## config.mk

```make
export PLATFORM = ihp-sg13g2
export DESIGN_NAME = bk_serial_add_ctrl
export DESIGN_NICKNAME = d
export VERILOG_FILES = /design/src/rtl/bk_serial_add_ctrl.sv
export SDC_FILE = /design/constraint.sdc
export NUM_CORES = 1
export LEC_CHECK = 0
export BUFFER_PORTS_ARGS = -buffer_cell sg13g2_buf_2
export CORE_MARGIN = 24
export CORE_UTILIZATION = 52
export CTS_BUF_LIST = sg13g2_buf_8
export DETAILED_ROUTE_END_ITERATION = 10
export PLACE_DENSITY = 0.77
export SLEW_MARGIN = 10
export SYNTH_ARGS = -nofsm -noshare
export SYNTH_HDL_FRONTEND = slang
export SYNTH_SLANG_ARGS = --single-unit
```

## constraint.sdc

```tcl
create_clock -name clk -period 1.7 [get_ports clk]
set_input_delay 0.34 -clock clk [delete_from_list [all_inputs] [get_ports clk]]
set_output_delay 0.34 -clock clk [all_outputs]
set_load 0.02 [all_outputs]
```

## src/rtl/bk_serial_add_ctrl.sv

```systemverilog
// ---------------------------------------------------------------------------
// bk_serial_add_ctrl
//   Byte-serial wide adder built around a single 8-bit Brent-Kung adder.
//   Operands are accepted through a valid/ready handshake, then added one
//   byte per clock, LSB byte first. The carry between bytes is held in a
//   register. The result is offered through a second valid/ready handshake.
//
// Parameters
//   NBYTES    operand width in bytes (W = 8*NBYTES), legal range 2..16
//
// Ports
//   clk        rising-edge clock
//   rst_n      asynchronous active-low reset
//   in_valid   operand request
//   in_ready   controller can accept operands (IDLE)
//   a, b       W-bit operands, sampled only at the accepting edge
//   cin        carry into byte 0
//   sub        (BK_SUB_EN only) 1 = compute a - b; cin is ignored
//   abort      synchronous cancel; blocks acceptance, drops RUN/DONE work
//   busy       an operation is in progress (RUN or DONE)
//   out_valid  result available (DONE)
//   out_ready  consumer accepts result
//   sum        W-bit result, meaningful only while out_valid=1
//   cout       carry out of the top byte (for sub: 1 = no borrow)
//
// Build option
//   BK_SUB_EN  adds the `sub` port and two's-complement subtraction.
// ---------------------------------------------------------------------------

module Brent_kung_8bit (
    input  logic [7:0] a,
    input  logic [7:0] b,
    input  logic       cin,
    output logic [7:0] s,
    output logic       cout
);
    logic [7:0] g;
    logic [7:0] p;
    // Group generate/propagate for spans (i:0), index i
    logic [7:0] gg;
    logic [7:0] gp;
    logic [8:0] c;

    // Intermediate spans of the up-sweep
    logic g10, p10, g32, p32, g54, p54, g76, p76;
    logic g30, p30, g74, p74;

    always_comb begin
        g = a & b;
        p = a ^ b;

        // Up-sweep
        g10 = g[1] | (p[1] & g[0]);  p10 = p[1] & p[0];
        g32 = g[3] | (p[3] & g[2]);  p32 = p[3] & p[2];
        g54 = g[5] | (p[5] & g[4]);  p54 = p[5] & p[4];
        g76 = g[7] | (p[7] & g[6]);  p76 = p[7] & p[6];

        g30 = g32 | (p32 & g10);     p30 = p32 & p10;
        g74 = g76 | (p76 & g54);     p74 = p76 & p54;

        gg = '0;
        gp = '0;
        gg[0] = g[0];                gp[0] = p[0];
        gg[1] = g10;                 gp[1] = p10;
        gg[3] = g30;                 gp[3] = p30;
        gg[7] = g74 | (p74 & g30);   gp[7] = p74 & p30;

        // Down-sweep
        gg[5] = g54 | (p54 & g30);   gp[5] = p54 & p30;
        gg[2] = g[2] | (p[2] & g10); gp[2] = p[2] & p10;
        gg[4] = g[4] | (p[4] & g30); gp[4] = p[4] & p30;
        gg[6] = g[6] | (p[6] & gg[5]); gp[6] = p[6] & gp[5];

        c[0] = cin;
        for (int unsigned i = 0; i < 8; i++) begin
            c[i+1] = gg[i] | (gp[i] & cin);
        end

        s    = p ^ c[7:0];
        cout = c[8];
    end
endmodule

module bk_serial_add_ctrl #(
    parameter int unsigned NBYTES = 4
) (
    input  logic                clk,
    input  logic                rst_n,
    input  logic                in_valid,
    output logic                in_ready,
    input  logic [8*NBYTES-1:0] a,
    input  logic [8*NBYTES-1:0] b,
    input  logic                cin,
`ifdef BK_SUB_EN
    input  logic                sub,
`endif
    input  logic                abort,
    output logic                busy,
    output logic                out_valid,
    input  logic                out_ready,
    output logic [8*NBYTES-1:0] sum,
    output logic                cout
);
    localparam int unsigned W  = 8 * NBYTES;
    localparam int unsigned CW = $clog2(NBYTES);

    typedef enum logic [1:0] {
        IDLE = 2'd0,
        RUN  = 2'd1,
        DONE = 2'd2
    } state_t;

    state_t          state, state_nxt;
    logic [W-1:0]    a_sh, b_sh;
    logic            carry;
    logic [CW-1:0]   cnt;
    logic            accept;
    logic            last;
    logic [7:0]      add_s;
    logic            add_cout;
    logic [W-1:0]    b_load;
    logic            carry_load;

    Brent_kung_8bit u_bk (
        .a    (a_sh[7:0]),
        .b    (b_sh[7:0]),
        .cin  (carry),
        .s    (add_s),
        .cout (add_cout)
    );

    assign accept = in_valid && in_ready && !abort;
    assign last   = (cnt == CW'(NBYTES - 1));

`ifdef BK_SUB_EN
    // Subtraction as a + ~b + 1
    assign b_load     = sub ? ~b : b;
    assign carry_load = sub ? 1'b1 : cin;
`else
    assign b_load     = b;
    assign carry_load = cin;
`endif

    // State register
    always_ff @(posedge clk or negedge rst_n) begin
        if (!rst_n) begin
            state <= IDLE;
        end else begin
            state <= state_nxt;
        end
    end

    // Next-state logic
    always_comb begin
        state_nxt = state;
        case (state)
            IDLE: if (accept)               state_nxt = RUN;
            RUN:  if (abort)                state_nxt = IDLE;
                  else if (last)            state_nxt = DONE;
            DONE: if (abort || out_ready)   state_nxt = IDLE;
            default:                        state_nxt = IDLE;
        endcase
    end

    // Outputs; in_ready is gated by rst_n so it stays low throughout reset
    always_comb begin
        in_ready  = (state == IDLE) && rst_n;
        busy      = (state != IDLE);
        out_valid = (state == DONE);
    end

    // Datapath
    always_ff @(posedge clk or negedge rst_n) begin
        if (!rst_n) begin
            a_sh  <= '0;
            b_sh  <= '0;
            carry <= 1'b0;
            cnt   <= '0;
            sum   <= '0;
            cout  <= 1'b0;
        end else begin
            case (state)
                IDLE: begin
                    if (accept) begin
                        a_sh  <= a;
                        b_sh  <= b_load;
                        carry <= carry_load;
                        cnt   <= '0;
                    end
                end
                RUN: begin
                    if (!abort) begin
                        sum   <= {add_s, sum[W-1:8]};
                        a_sh  <= {8'h00, a_sh[W-1:8]};
                        b_sh  <= {8'h00, b_sh[W-1:8]};
                        carry <= add_cout;
                        cnt   <= cnt + 1'b1;
                        if (last) begin
                            cout <= add_cout;
                        end
                    end
                end
                default: ;
            endcase
        end
    end
endmodule

```

==> results by group, run 1 <==
Die
  – CORE AREA: between 15000 and 20000 sq um
  – IO Count: approximately 110
  – Die Wd: 178.9 microns
  – Die area: between 30000 and 40000 sq um
  – Row cnt: 33
  – Initial core utilization: 0.5472
  – Die H: 178.9 microns
  – Tapcells: 0

Synthesis
  – Synth area leaders: dfrbpq_1 (56%), o21ai_1 (7.8%), mux2_1 (5.7%)
  – Compound-gate portion of the synthesized area: 0.1486
  – Mapped cell area: 8912 sq um
  – Net Count, Synth: 576
  – Simple-gate share of the synthesized area: 0.1511
  – Synth top area share: 0.5607
  – Distinct cells, synth: 28
  – Synth Instances: approximately 510
  – Multiplexer area fraction after synthesis: 0.05700
  – #FFs+latches synth: between 100 and 150
  – Seq/Total Area, Yosys: 0.5607
  – YS warnings: 1
  – Mapped Avg Cell Area: ~18 sq um
  – Yosys top cell by area: dfrbpq_1
  – Largest family of logic cells by synthesized area: simple AND/OR/NAND/NOR gates
  – Xor and xnor fraction of the mapped netlist area: 0.02443

Placed design
  – Pre-CTS setup slack: between 0.2 and 0.3 ns
  – Port Buffers: roughly 110
  – Dpl cell area: 9967 sq um
  – DP Wirelength: approximately 13000 microns
  – RePlAce Congestion: around 0.52

Timing
  – Final worst slack: a little over 0.4 ns
  – Max-fanout violation count: 1
  – Pins Over Slew Limit: 0
  – Hold Slack: roughly 0.26 ns
  – Final Hold Fails: 0
  – Worst Skew: 0.004236 ns
  – Slew headroom: 0.8617
  – Fin Setup TNS: 0 ns
  – Endpoints failing setup: 0
  – Actual slew at the worst max-slew pin: ~0.35 ns
  – Fin crit period: roughly 1.3 ns
  – Fin crit share: 0.7563
  – RSZ-0062 raised after global routing: false
  – F_max: ~780 MHz

Drt
  – Routed Antenna Nets: 0
  – Metal3 wire len: between 7000 and 8000 microns
  – Wirelength per Cell: roughly 24 microns
  – Initial detailed-routing violation count: 189
  – Residual DRC: 0
  – DRT Pass-1 Iters: 4
  – Total vias in the final route: approximately 3700
  – Routed wire length: 15970 microns
  – Metal4 routed wirelength: roughly 170 microns
  – Max Used Layer: Metal4
  – Via density: roughly 5.6
  – Length of routed wiring on Metal2: 8748 microns

Setup path
  – Worst setup EP type: flop
  – Worst-path fanout max: 8
  – Startpoint Class: flop
  – Crit path kind: reg -> reg
  – Slowest cell on the critical path: nor2_1
  – CP arrival: between 1 and 1.5 ns
  – Worst-path cell chain: inv_1, nor2_1, buf_8, buf_1, and2_1, a21oi_1, o21ai_1
  – Worst path max stage delay: about 0.28 ns
  – Required time worst endpoint: approximately 1.8 ns

Status
  – Failing checks: fanout limit
  – Status: finished, violations left

Clock tree
  – H-Tree Depth: 4
  – Clk root buf: buf_8
  – Clock Pin Slew Worst Setup and Hold Paths: around 0.03 ns
  – Worst skew pair latency: between 0.2 and 0.25 ns
  – # clock sinks: about 100
  – CTS tree: built
  – CTS buffer count: 17
  – Hold-fix buffers, CTS: 0
  – Clock Tree Buf Depth: 2
  – Postcts setup bufs: 0
  – Post-CTS Resized: 0

Min path
  – Hold Path Class: in -> reg

Power and ir drop
  – Gate power share: 0.198
  – Switching power of the nets: 1.675 mW
  – Net Sw Frac: 0.2280
  – Int Power: 5.671 mW
  – Clk pwr share: 0.179
  – Max VDD drop: approximately 19000 uV
  – P_leak: between 400 and 500 nW
  – Part of the power in registers: 0.623
  – PD cells: between 700 and 800 nW/um^2

Cells and area
  – Fillers: approximately 850
  – Layout area overhead: 16.94%
  – Final-stage net count: between 700 and 800
  – Core Util, Final: 0.6399
  – Share of cells above drive strength 1: 0.1922
  – Cell area after layout: 10420 sq um
  – Diode count: 0

GRT
  – Initial antenna violation count: 0
  – First-pass GRT wire length: around 25000 microns
  – Vias in the first global route: roughly 3800
  – Gr usage total: 0.06895
  – Maximum number of pins on one net before global-route repair: 17
  – Total gr overflow: 0

Flow run
  – # Max-Cap Violations: 0
registers in the layout, indices dropped and copies added, names as in the netlist:
signal	cells
cnt	2
a_sh	32
b_sh	32
cout	1
carry	1
state	2
sum	32
Yosys cell counts:
| cell type | count |
|---|---|
| dfrbpq_1 | 102 |
| o21ai_1 | 77 |
| nand2_1 | 58 |
| and2_1 | 54 |
| a21oi_1 | 53 |
| mux2_1 | 28 |
| buf_1 | 22 |
| inv_1 | 22 |
| nand3_1 | 21 |
| nor2_1 | 10 |
| xnor2_1 | 10 |
| buf_2 | 7 |
| buf_8 | 5 |
| xor2_1 | 5 |
| a21o_1 | 4 |
| a221oi_1 | 4 |
| buf_4 | 4 |
| or2_1 | 4 |
| nand2b_1 | 3 |
| a22oi_1 | 2 |
| nand4_1 | 2 |
| nor2b_1 | 2 |
| nor3_1 | 2 |
| a21oi_2 | 1 |
| nand3b_1 | 1 |
| nor2_2 | 1 |
| or3_1 | 1 |
| or4_1 | 1 |
critical path: cells and delay by family (launching register included):
| family | cells | cell delay, ns |
|---|---|---|
| buf+inv | 3 | 0.38 |
| simple gates | 2 | 0.40 |
| compound gates | 2 | 0.14 |
| flops | 1 | 0.24 |
final cells by class:
type	count	area, sq um	share of cell area
flip-flops and latches	102	4997	0.4795
multi-input cells	344	3397	0.3259
repair buffers	171	1453	0.1394
clock buffers	17	401.0	0.03847
inverters	22	119.8	0.01149
clock inverters	10	54.43	0.005223
power groups by stage:
stage          combinational (mW)  clock, mW  sequential (mW)
6_report                     1.45       1.32             4.58
5_1_grt                      1.61       1.43             4.66
4_1_cts                      1.48       1.34             4.59
3_5_place_dp                 1.47          0             4.62
3_3_place_gp                 1.44          0             4.59
2_1_floorplan               0.792          0             4.71
cell families after synthesis:
kind of cell | Yosys count
compound gates | 141
xor+xnor | 15
buf+inv | 60
flops | 102
mux | 28
simple gates | 160
stage by stage:
stage,std cells,power [mW]
finish,666,7.347
global route,666,7.704
CTS,666,7.411
detailed placement,639,6.091
global placement,639,6.028
floorplan,506,5.497
final timing paths:
kind | startpoint | slack [ns] | end | depth (start not counted)
worst max-delay path | state[0] | 0.41 | a_sh[6] | 7
worst min-delay path | abort | 0.26 | state[1] | 2
worst max register to register | state[0] | 0.41 | a_sh[6] | 7
worst min register to register | a_sh[12] | 0.28 | a_sh[12] | 2
max in group asynchronous | rst_n | 0.53 | sum[17] | 5
min in group asynchronous | rst_n | 0.35 | b_sh[12] | 1
metal layers:
layer | vias up | global-route usage
Metal5 | - | 0
Metal4 | 0 | 0
Metal3 | 33 | 0.1054
Metal2 | 1612 | 0.1787
Metal1 | 2101 | -
layout by cell type, fill, tap and decap left out, types with 3 or more instances in the layout:
cell type / count
buf_2: 108
dfrbpq_1: 102
o21ai_1: 77
buf_1: 62
nand2_1: 58
and2_1: 54
a21oi_1: 53
inv_1: 32
mux2_1: 28
nand3_1: 21
buf_8: 18
nor2_1: 10
xnor2_1: 10
xor2_1: 5
or2_1: 4
a221oi_1: 4
a21o_1: 4
nand2b_1: 3
No activity file was read; power rests on OpenSTA's default activity.
==> run 2: changes to the inputs <==
--- a/config.mk
+++ b/config.mk
@@ -5,12 +5,13 @@
 export SDC_FILE = /design/constraint.sdc
 export NUM_CORES = 1
 export LEC_CHECK = 0
+export ABC_AREA = 1
 export BUFFER_PORTS_ARGS = -buffer_cell sg13g2_buf_2
 export CORE_MARGIN = 24
-export CORE_UTILIZATION = 52
+export CORE_UTILIZATION = 51
 export CTS_BUF_LIST = sg13g2_buf_8
 export DETAILED_ROUTE_END_ITERATION = 10
-export PLACE_DENSITY = 0.77
+export PLACE_DENSITY = 0.78
 export SLEW_MARGIN = 10
 export SYNTH_ARGS = -nofsm -noshare
 export SYNTH_HDL_FRONTEND = slang
==> constraint.sdc (replaced) <==
create_clock -name clk -period 1.1 [get_ports clk]
set_input_delay 0.22 -clock clk [delete_from_list [all_inputs] [get_ports clk]]
set_output_delay 0.22 -clock clk [all_outputs]
set_load 0.02 [all_outputs]
==> results by group, run 2 <==
Die
  – Initial core utilization: 0.5229 (-0.02437)
  – Die area: 32270 sq um (+0.81%)
  – Die Wd: 179.6 microns (+0.41%)
  – Row cnt: 34 (+3.0%)
  – CORE AREA: 16900 sq um (+3.8%)
  – Die H: 179.6 microns (+0.41%)
  – IO Count: 106 (unchanged)
  – Tapcells: 0 (unchanged)

Power and ir drop
  – PD cells: 1315 nW/um^2 (+86%)
  – Max VDD drop: 16780 uV (-10%)
  – P_leak: 413.8 nW (-3.1%)
  – Total power draw: 15.98 mW (+120%)

Synthesis
  – Net Count, Synth: 630 (+9.4%)
  – Top cells by count, synth: dfrbpq_1 (102), o21ai_1 (78), nand2_1 (73), inv_1 (69), nor2_1 (69)
  – Synth top area share: 0.5654 (+0.004717)
  – Top FF cell, synth: dfrbpq_1
  – YS warnings: 1 (unchanged)
  – Mapped cell area: 8838 sq um (-0.83%)
  – Yosys top cell by area: dfrbpq_1
  – Synth area leaders: dfrbpq_1 (57%), o21ai_1 (8.0%), a21oi_1 (6.9%)
  – Mapped Avg Cell Area: 15.78 sq um (-10%)
  – Distinct cells, synth: 24 (-14%)
  – #FFs+latches synth: 102 (unchanged)
  – Seq/Total Area, Yosys: 0.5654 (+0.004717)
  – Cell with the most instances after synthesis: dfrbpq_1
  – Synth Instances: 560 (+11%)

Timing
  – Final worst slack: -0.1874 ns (-0.6018 ns)
  – Fin crit share: 1.170 (+0.4141)
  – Actual slew at the worst max-slew pin: 0.2209 ns (-0.1258 ns)
  – Pins Over Slew Limit: 0 (unchanged)
  – F_max: 776.8 MHz (-0.14%)
  – Worst Skew: 0.005301 ns (+0.001066 ns)
  – RSZ-0062 raised after global routing: true
  – Final Hold Fails: 0 (unchanged)
  – Endpoints failing setup: 6 (+6)
  – Fin Setup TNS: -0.6006 ns (-0.6006 ns)
  – Max-fanout violation count: 1 (unchanged)
  – Fin crit period: 1.287 ns (+0.001757 ns)
  – Slew headroom: 0.9119 (+0.05017)

Cells and area
  – Most common cell after layout, fill and taps aside: buf_2
  – Top flop regs: a_sh x32, b_sh x32, sum x32
  – Commonest non-fill, non-tap cells in the layout: buf_2 (113), dfrbpq_1 (98), inv_1 (80)
  – Fillers: 723 (-15%)
  – Share of cells above drive strength 1: 0.3194 (+0.1272)
  – Final-stage net count: 846 (+16%)
  – Layout area overhead: 37.53%
  – Diode count: 0 (unchanged)
  – Non-Filler Instances: 789 (+18%)

GRT
  – Maximum number of pins on one net before global-route repair: 17 (unchanged)
  – Total gr overflow: 0 (unchanged)
  – Vias in the first global route: 4477 (+17%)
  – Initial antenna violation count: 0 (unchanged)
  – Gr usage total: 0.07765 (+0.008693)
  – First-pass GRT wire length: 28420 microns (+14%)

Clock tree
  – Clock Pin Slew Worst Setup and Hold Paths: 0.04 ns (about the same)
  – CTS tree: built
  – Hold-fix buffers, CTS: 0 (unchanged)
  – Clock Tree Buf Depth: 2 (unchanged)
  – CTS buffer count: 17 (unchanged)
  – H-Tree Depth: 4 (unchanged)
  – Clk root buf: buf_8
  – # clock sinks: 102 (unchanged)
  – Worst skew pair latency: 0.23 ns (about the same)

Min path
  – Worst Hold Endpoint: a_sh[29]
  – Hold wc startpoint: a[29]
  – Hold Path Class: in -> reg
  – Worst hold stages: 3 (+1)

Status
  – Status: finished, violations left
  – Failing checks: fanout limit, setup timing

Drt
  – Residual DRC: 0 (unchanged)
  – Total vias in the final route: 4512 (+20%)
  – Via density: 5.719 (+1.7%)
  – DRT Pass-1 Iters: 4 (unchanged)
  – Initial detailed-routing violation count: 208 (+10%)
  – Wirelength per Cell: 25.37 microns (+5.8%)
  – Routed Antenna Nets: 0 (unchanged)
  – Routed wire length: 20020 microns (+25%)

Flow run
  – # Max-Cap Violations: 0 (unchanged)

Setup path
  – Crit path kind: reg -> reg
  – Startpoint Class: flop
  – Critical R2R Capture: carry
  – R2r setup slk: -0.19 ns (-0.60 ns)
  – CP arrival: 1.40 ns (+0.02 ns)
  – R2R cell count: 14 (+7)
  – Reg-to-Reg Start: a_sh[0]
  – Required time worst endpoint: 1.21 ns (-0.58 ns)
  – Worst-path fanout max: 3 (-5)
  – Worst setup EP type: flop

Placed design
  – DP Wirelength: 14400 microns (+9.4%)
  – Placed cell count: 737 (+15%)
  – RePlAce Congestion: 0.5370 (+2.4%)
  – Port Buffers: 105 (unchanged)
run 2: critical path, stage by stage, from the launching register on:
cell      delay (ns)
dfrbpq_2        0.20
inv_2           0.04
nand2_2         0.05
a21oi_2         0.10
nand2_2         0.07
nand3_1         0.05
nand3_1         0.10
nand3_1         0.07
nand3_1         0.10
nand3_1         0.09
nand2_2         0.06
nand2_2         0.05
nand3_1         0.09
nand2_2         0.05
nand2_2         0.05
run 2: worst max-delay path by stage:
stage	start	to	slack (ns)	cells after the start
after floorplan	b_sh[0]	carry	-0.09	14
after global placement	b_sh[0]	carry	-0.07	14
after detailed placement	b_sh[0]	carry	-0.12	14
after CTS	b_sh[0]	carry	-0.11	14
after global routing	a_sh[0]	carry	-0.28	14
final	a_sh[0]	carry	-0.19	14
run 2: area by class of cell:
cell class | count | area [sq um] | share of cell area
clock inverter | 15 | 81.65 | 0.006717
timing repair buffer | 231 | 2956 | 0.2432
sequential | 102 | 5004 | 0.4117
multi-input combinational | 350 | 3282 | 0.2700
clock buffer | 17 | 401.0 | 0.03299
inverter | 74 | 430.0 | 0.03538
run 2: stage by stage:
| step | hold slack, ns | worst slack (ns) | instance area [sq um] | utilization |
|---|---|---|---|---|
| after global routing | 0.1428 | -0.2802 | 12150 | 0.7191 |
| final | 0.1535 | -0.1874 | 12150 | 0.7191 |
| after floorplan | 0.2655 | -0.08990 | 8970 | - |
| after global placement | 0.2837 | -0.06838 | 10570 | 0.6256 |
| after CTS | 0.1404 | -0.1097 | 11260 | 0.6662 |
| after detailed placement | 0.2838 | -0.1247 | 10570 | 0.6256 |
run 2: where the power goes:
group / internal, mW / switching (mW)
sequential: 7.41 / 0.526
combinational: 2.83 / 3.09
clock: 1.17 / 0.955
total: 11.4 / 4.57
run 2: logic make-up (layout without fill, tap and decap cells):
family,Yosys count,after routing,synth area share
flops,102,102,0.5654
simple gates,185,185,0.1634
xor+xnor,6,6,0.009854
buf+inv,108,337,0.08725
mux,8,8,0.01642
compound gates,151,151,0.1577
run 2: timing repair:
| action | CTS | global route |
|---|---|---|
| setup buffers | 17 | 16 |
| endpoints found under the setup margin | 25 | 91 |
| pin swaps | 1 | 7 |
| resized for setup | 14 | 102 |
run 2: per-layer routing:
layer   wire length [microns]  global-route usage
Metal2                  10750              0.1936
Metal3                   8491              0.1234
Metal4                    774            0.001703
Metal5                      0                   0
==> run 3: changes to the inputs <==
--- a/config.mk
+++ b/config.mk
@@ -12,6 +12,7 @@
 export CTS_BUF_LIST = sg13g2_buf_8
 export DETAILED_ROUTE_END_ITERATION = 10
 export PLACE_DENSITY = 0.78
+export SKIP_LAST_GASP = 1
 export SLEW_MARGIN = 10
 export SYNTH_ARGS = -nofsm -noshare
 export SYNTH_HDL_FRONTEND = slang
==> results by group, run 3 (synthesis results as in run 2) <==
Die
  – Tapcells: 0 (unchanged)
  – Initial core utilization: 0.5229 (unchanged)
  – Die Wd: 179.6 microns (unchanged)
  – Die area: 32270 sq um (unchanged)
  – IO Count: 106 (unchanged)
  – Row cnt: 34 (unchanged)
  – Die H: 179.6 microns (unchanged)
  – CORE AREA: 16900 sq um (unchanged)

Timing
  – Final Hold Fails: 0 (unchanged)
  – Pins Over Slew Limit: 0 (unchanged)
  – Slew headroom: 0.9133 (+0.001422)
  – Endpoints failing setup: 8 (+2)
  – RSZ-0062 raised after global routing: true
  – Fin crit share: 1.160 (-0.01037)
  – Actual slew at the worst max-slew pin: 0.2174 ns (-0.003565 ns)
  – Fin crit period: 1.276 ns (-0.01140 ns)
  – Max-fanout violation count: 1 (unchanged)
  – Worst Skew: 0.005300 ns (-0.000001310 ns)
  – F_max: 783.7 MHz (+0.89%)
  – Final worst slack: -0.1760 ns (+0.01140 ns)

Clock tree
  – H-Tree Depth: 4 (unchanged)
  – CTS buffer count: 17 (unchanged)
  – CTS tree: built
  – Clock Pin Slew Worst Setup and Hold Paths: 0.04 ns (about the same)
  – Clock Tree Buf Depth: 2 (unchanged)
  – Clk root buf: buf_8
  – Worst skew pair latency: 0.23 ns (about the same)
  – Hold-fix buffers, CTS: 0 (unchanged)
  – # clock sinks: 102 (unchanged)

Drt
  – Residual DRC: 0 (unchanged)
  – Wirelength per Cell: 24.67 microns (-2.8%)
  – Initial detailed-routing violation count: 250 (+20%)
  – Metal4 routed wirelength: 849 microns (+9.7%)
  – Total vias in the final route: 4469 (-0.95%)
  – Length of routed wiring on Metal2: 10260 microns (-4.6%)
  – Routed wire length: 19490 microns (-2.6%)
  – Metal3 wire len: 8376 microns (-1.4%)
  – DRT Pass-1 Iters: 4 (unchanged)
  – Routed Antenna Nets: 0 (unchanged)
  – Via density: 5.657 (-1.1%)

Placed design
  – Port Buffers: 105 (unchanged)
  – Placed cell count: 737 (unchanged)
  – Pre-CTS setup slack: -0.1247 ns (unchanged)
  – DP Wirelength: 14400 microns (unchanged)
  – Dpl cell area: 10570 sq um (unchanged)
  – RePlAce Congestion: 0.5370 (unchanged)

Flow run
  – # Max-Cap Violations: 0 (unchanged)

Cells and area
  – Top flop regs: a_sh x32, b_sh x32, sum x32
  – Diode count: 0 (unchanged)
  – Final-stage net count: 847 (+0.12%)
  – Fillers: 739 (+2.2%)
  – Most common cell after layout, fill and taps aside: buf_2
  – Core Util, Final: 0.7138 (-0.005259)
  – Share of cells above drive strength 1: 0.3089 (-0.01053)
  – Commonest non-fill, non-tap cells in the layout: buf_2 (114), dfrbpq_1 (98), inv_1 (80)
  – Layout area overhead: 36.52%
  – Cell area after layout: 12070 sq um (-0.73%)
  – Non-Filler Instances: 790 (+0.13%)

Setup path
  – Worst setup EP type: flop
  – CP arrival: 1.38 ns (-0.02 ns)
  – Required time worst endpoint: 1.21 ns (about the same)
  – Startpoint Class: flop
  – Crit path kind: reg -> reg
  – Worst-path fanout max: 3 (unchanged)

Power and ir drop
  – Int Power: 11.37 mW (-0.37%)
  – Part of the power in registers: 0.500 (+0.003)
  – Clk pwr share: 0.133 (about the same)
  – PD cells: 1314 nW/um^2 (about the same)
  – Net Sw Frac: 0.2832 (-0.002719)
  – Total power draw: 15.86 mW (-0.75%)
  – Switching power of the nets: 4.491 mW (-1.7%)
  – Gate power share: 0.367 (-0.003)
  – P_leak: 413.9 nW (about the same)
  – Max VDD drop: 15430 uV (-8.1%)

GRT
  – Initial antenna violation count: 0 (unchanged)
  – Maximum number of pins on one net before global-route repair: 17 (unchanged)
  – Vias in the first global route: 4485 (+0.18%)
  – Gr usage total: 0.07712 (-0.0005278)
  – First-pass GRT wire length: 28240 microns (-0.63%)
  – Total gr overflow: 0 (unchanged)

Status
  – Status: finished, violations left
  – Failing checks: fanout limit, setup timing

Min path
  – Hold Path Class: in -> reg
## run 3: cell types whose count changed in the layout (fill, tap and decap cells not counted), moves of 2 or more
cell     previous run  this run
buf_8              39        43
a21oi_2            15        12
nor2_2             13        11
buf_16             18        15
nand2_2            36        33
nand2_1            47        50
a21oi_1            54        57
buf_4               4         2
nor2_1             57        59
## run 3: timing repair
| action | in CTS | in global routing |
|---|---|---|
| setup buffers | 17 | 16 |
| pin swaps | 1 | 7 |
| resized for setup | 7 | 97 |
| setup endpoints to repair | 25 | 91 |
## run 3: path summary, 6_finish.rpt
kind	from	to	slack, ns	cells past startpoint
worst max-delay path	b_sh[0]	carry	-0.18	14
worst min-delay path	a[29]	a_sh[29]	0.15	3
worst max register to register	b_sh[0]	carry	-0.18	14
worst min register to register	sum[20]	sum[12]	0.30	2
max in group asynchronous	rst_n	a_sh[8]	0.22	4
min in group asynchronous	rst_n	b_sh[31]	0.36	2
## run 3: final cells by class
type / count / area [sq um] / area share
clock buffer: 17 / 401.0 / 0.03323
timing repair buffer: 232 / 2901 / 0.2405
clock inverter: 15 / 81.65 / 0.006767
multi-input combinational: 350 / 3248 / 0.2692
sequential: 102 / 5004 / 0.4147
inverter: 74 / 430.0 / 0.03564
## run 3: metal layers
metal	vias up	part of all wire	global-route usage
Metal1	2327	-	-
Metal2	2001	0.53	0.1904
Metal3	141	0.43	0.1232
Metal4	0	0.044	0.002554
Metal5	-	0	0
## run 3: worst max-delay path, cell delays in order (launching register included)
cell	delay [ns]
dfrbpq_2	0.20
inv_4	0.03
nand2_2	0.05
a21oi_2	0.10
nand2_2	0.07
nand3_1	0.05
nand3_1	0.09
nand3_1	0.07
nand3_1	0.10
nand3_1	0.09
nand2_2	0.06
nand2_2	0.05
nand3_1	0.09
nand2_2	0.05
nand2_2	0.05
## run 3: power by group through the flow
stage / Combinational [mW] / Clock (mW) / Sequential (mW)
after global routing: 6.40 / 2.28 / 8.06
after CTS: 4.97 / 2.14 / 7.92
final: 5.83 / 2.10 / 7.93
after detailed placement: 4.72 / 0 / 7.96
after global placement: 4.54 / 0 / 7.92
after floorplan: 2.69 / 0 / 8.17
## run 3: stage by stage
stage / hold slack (ns) / TNS [ns]
2_1_floorplan: 0.2655 / -0.2328
3_3_place_gp: 0.2837 / -0.3076
3_5_place_dp: 0.2838 / -1.217
4_1_cts: 0.1404 / -0.4950
5_1_grt: 0.1428 / -2.919
6_report: 0.1530 / -0.5361
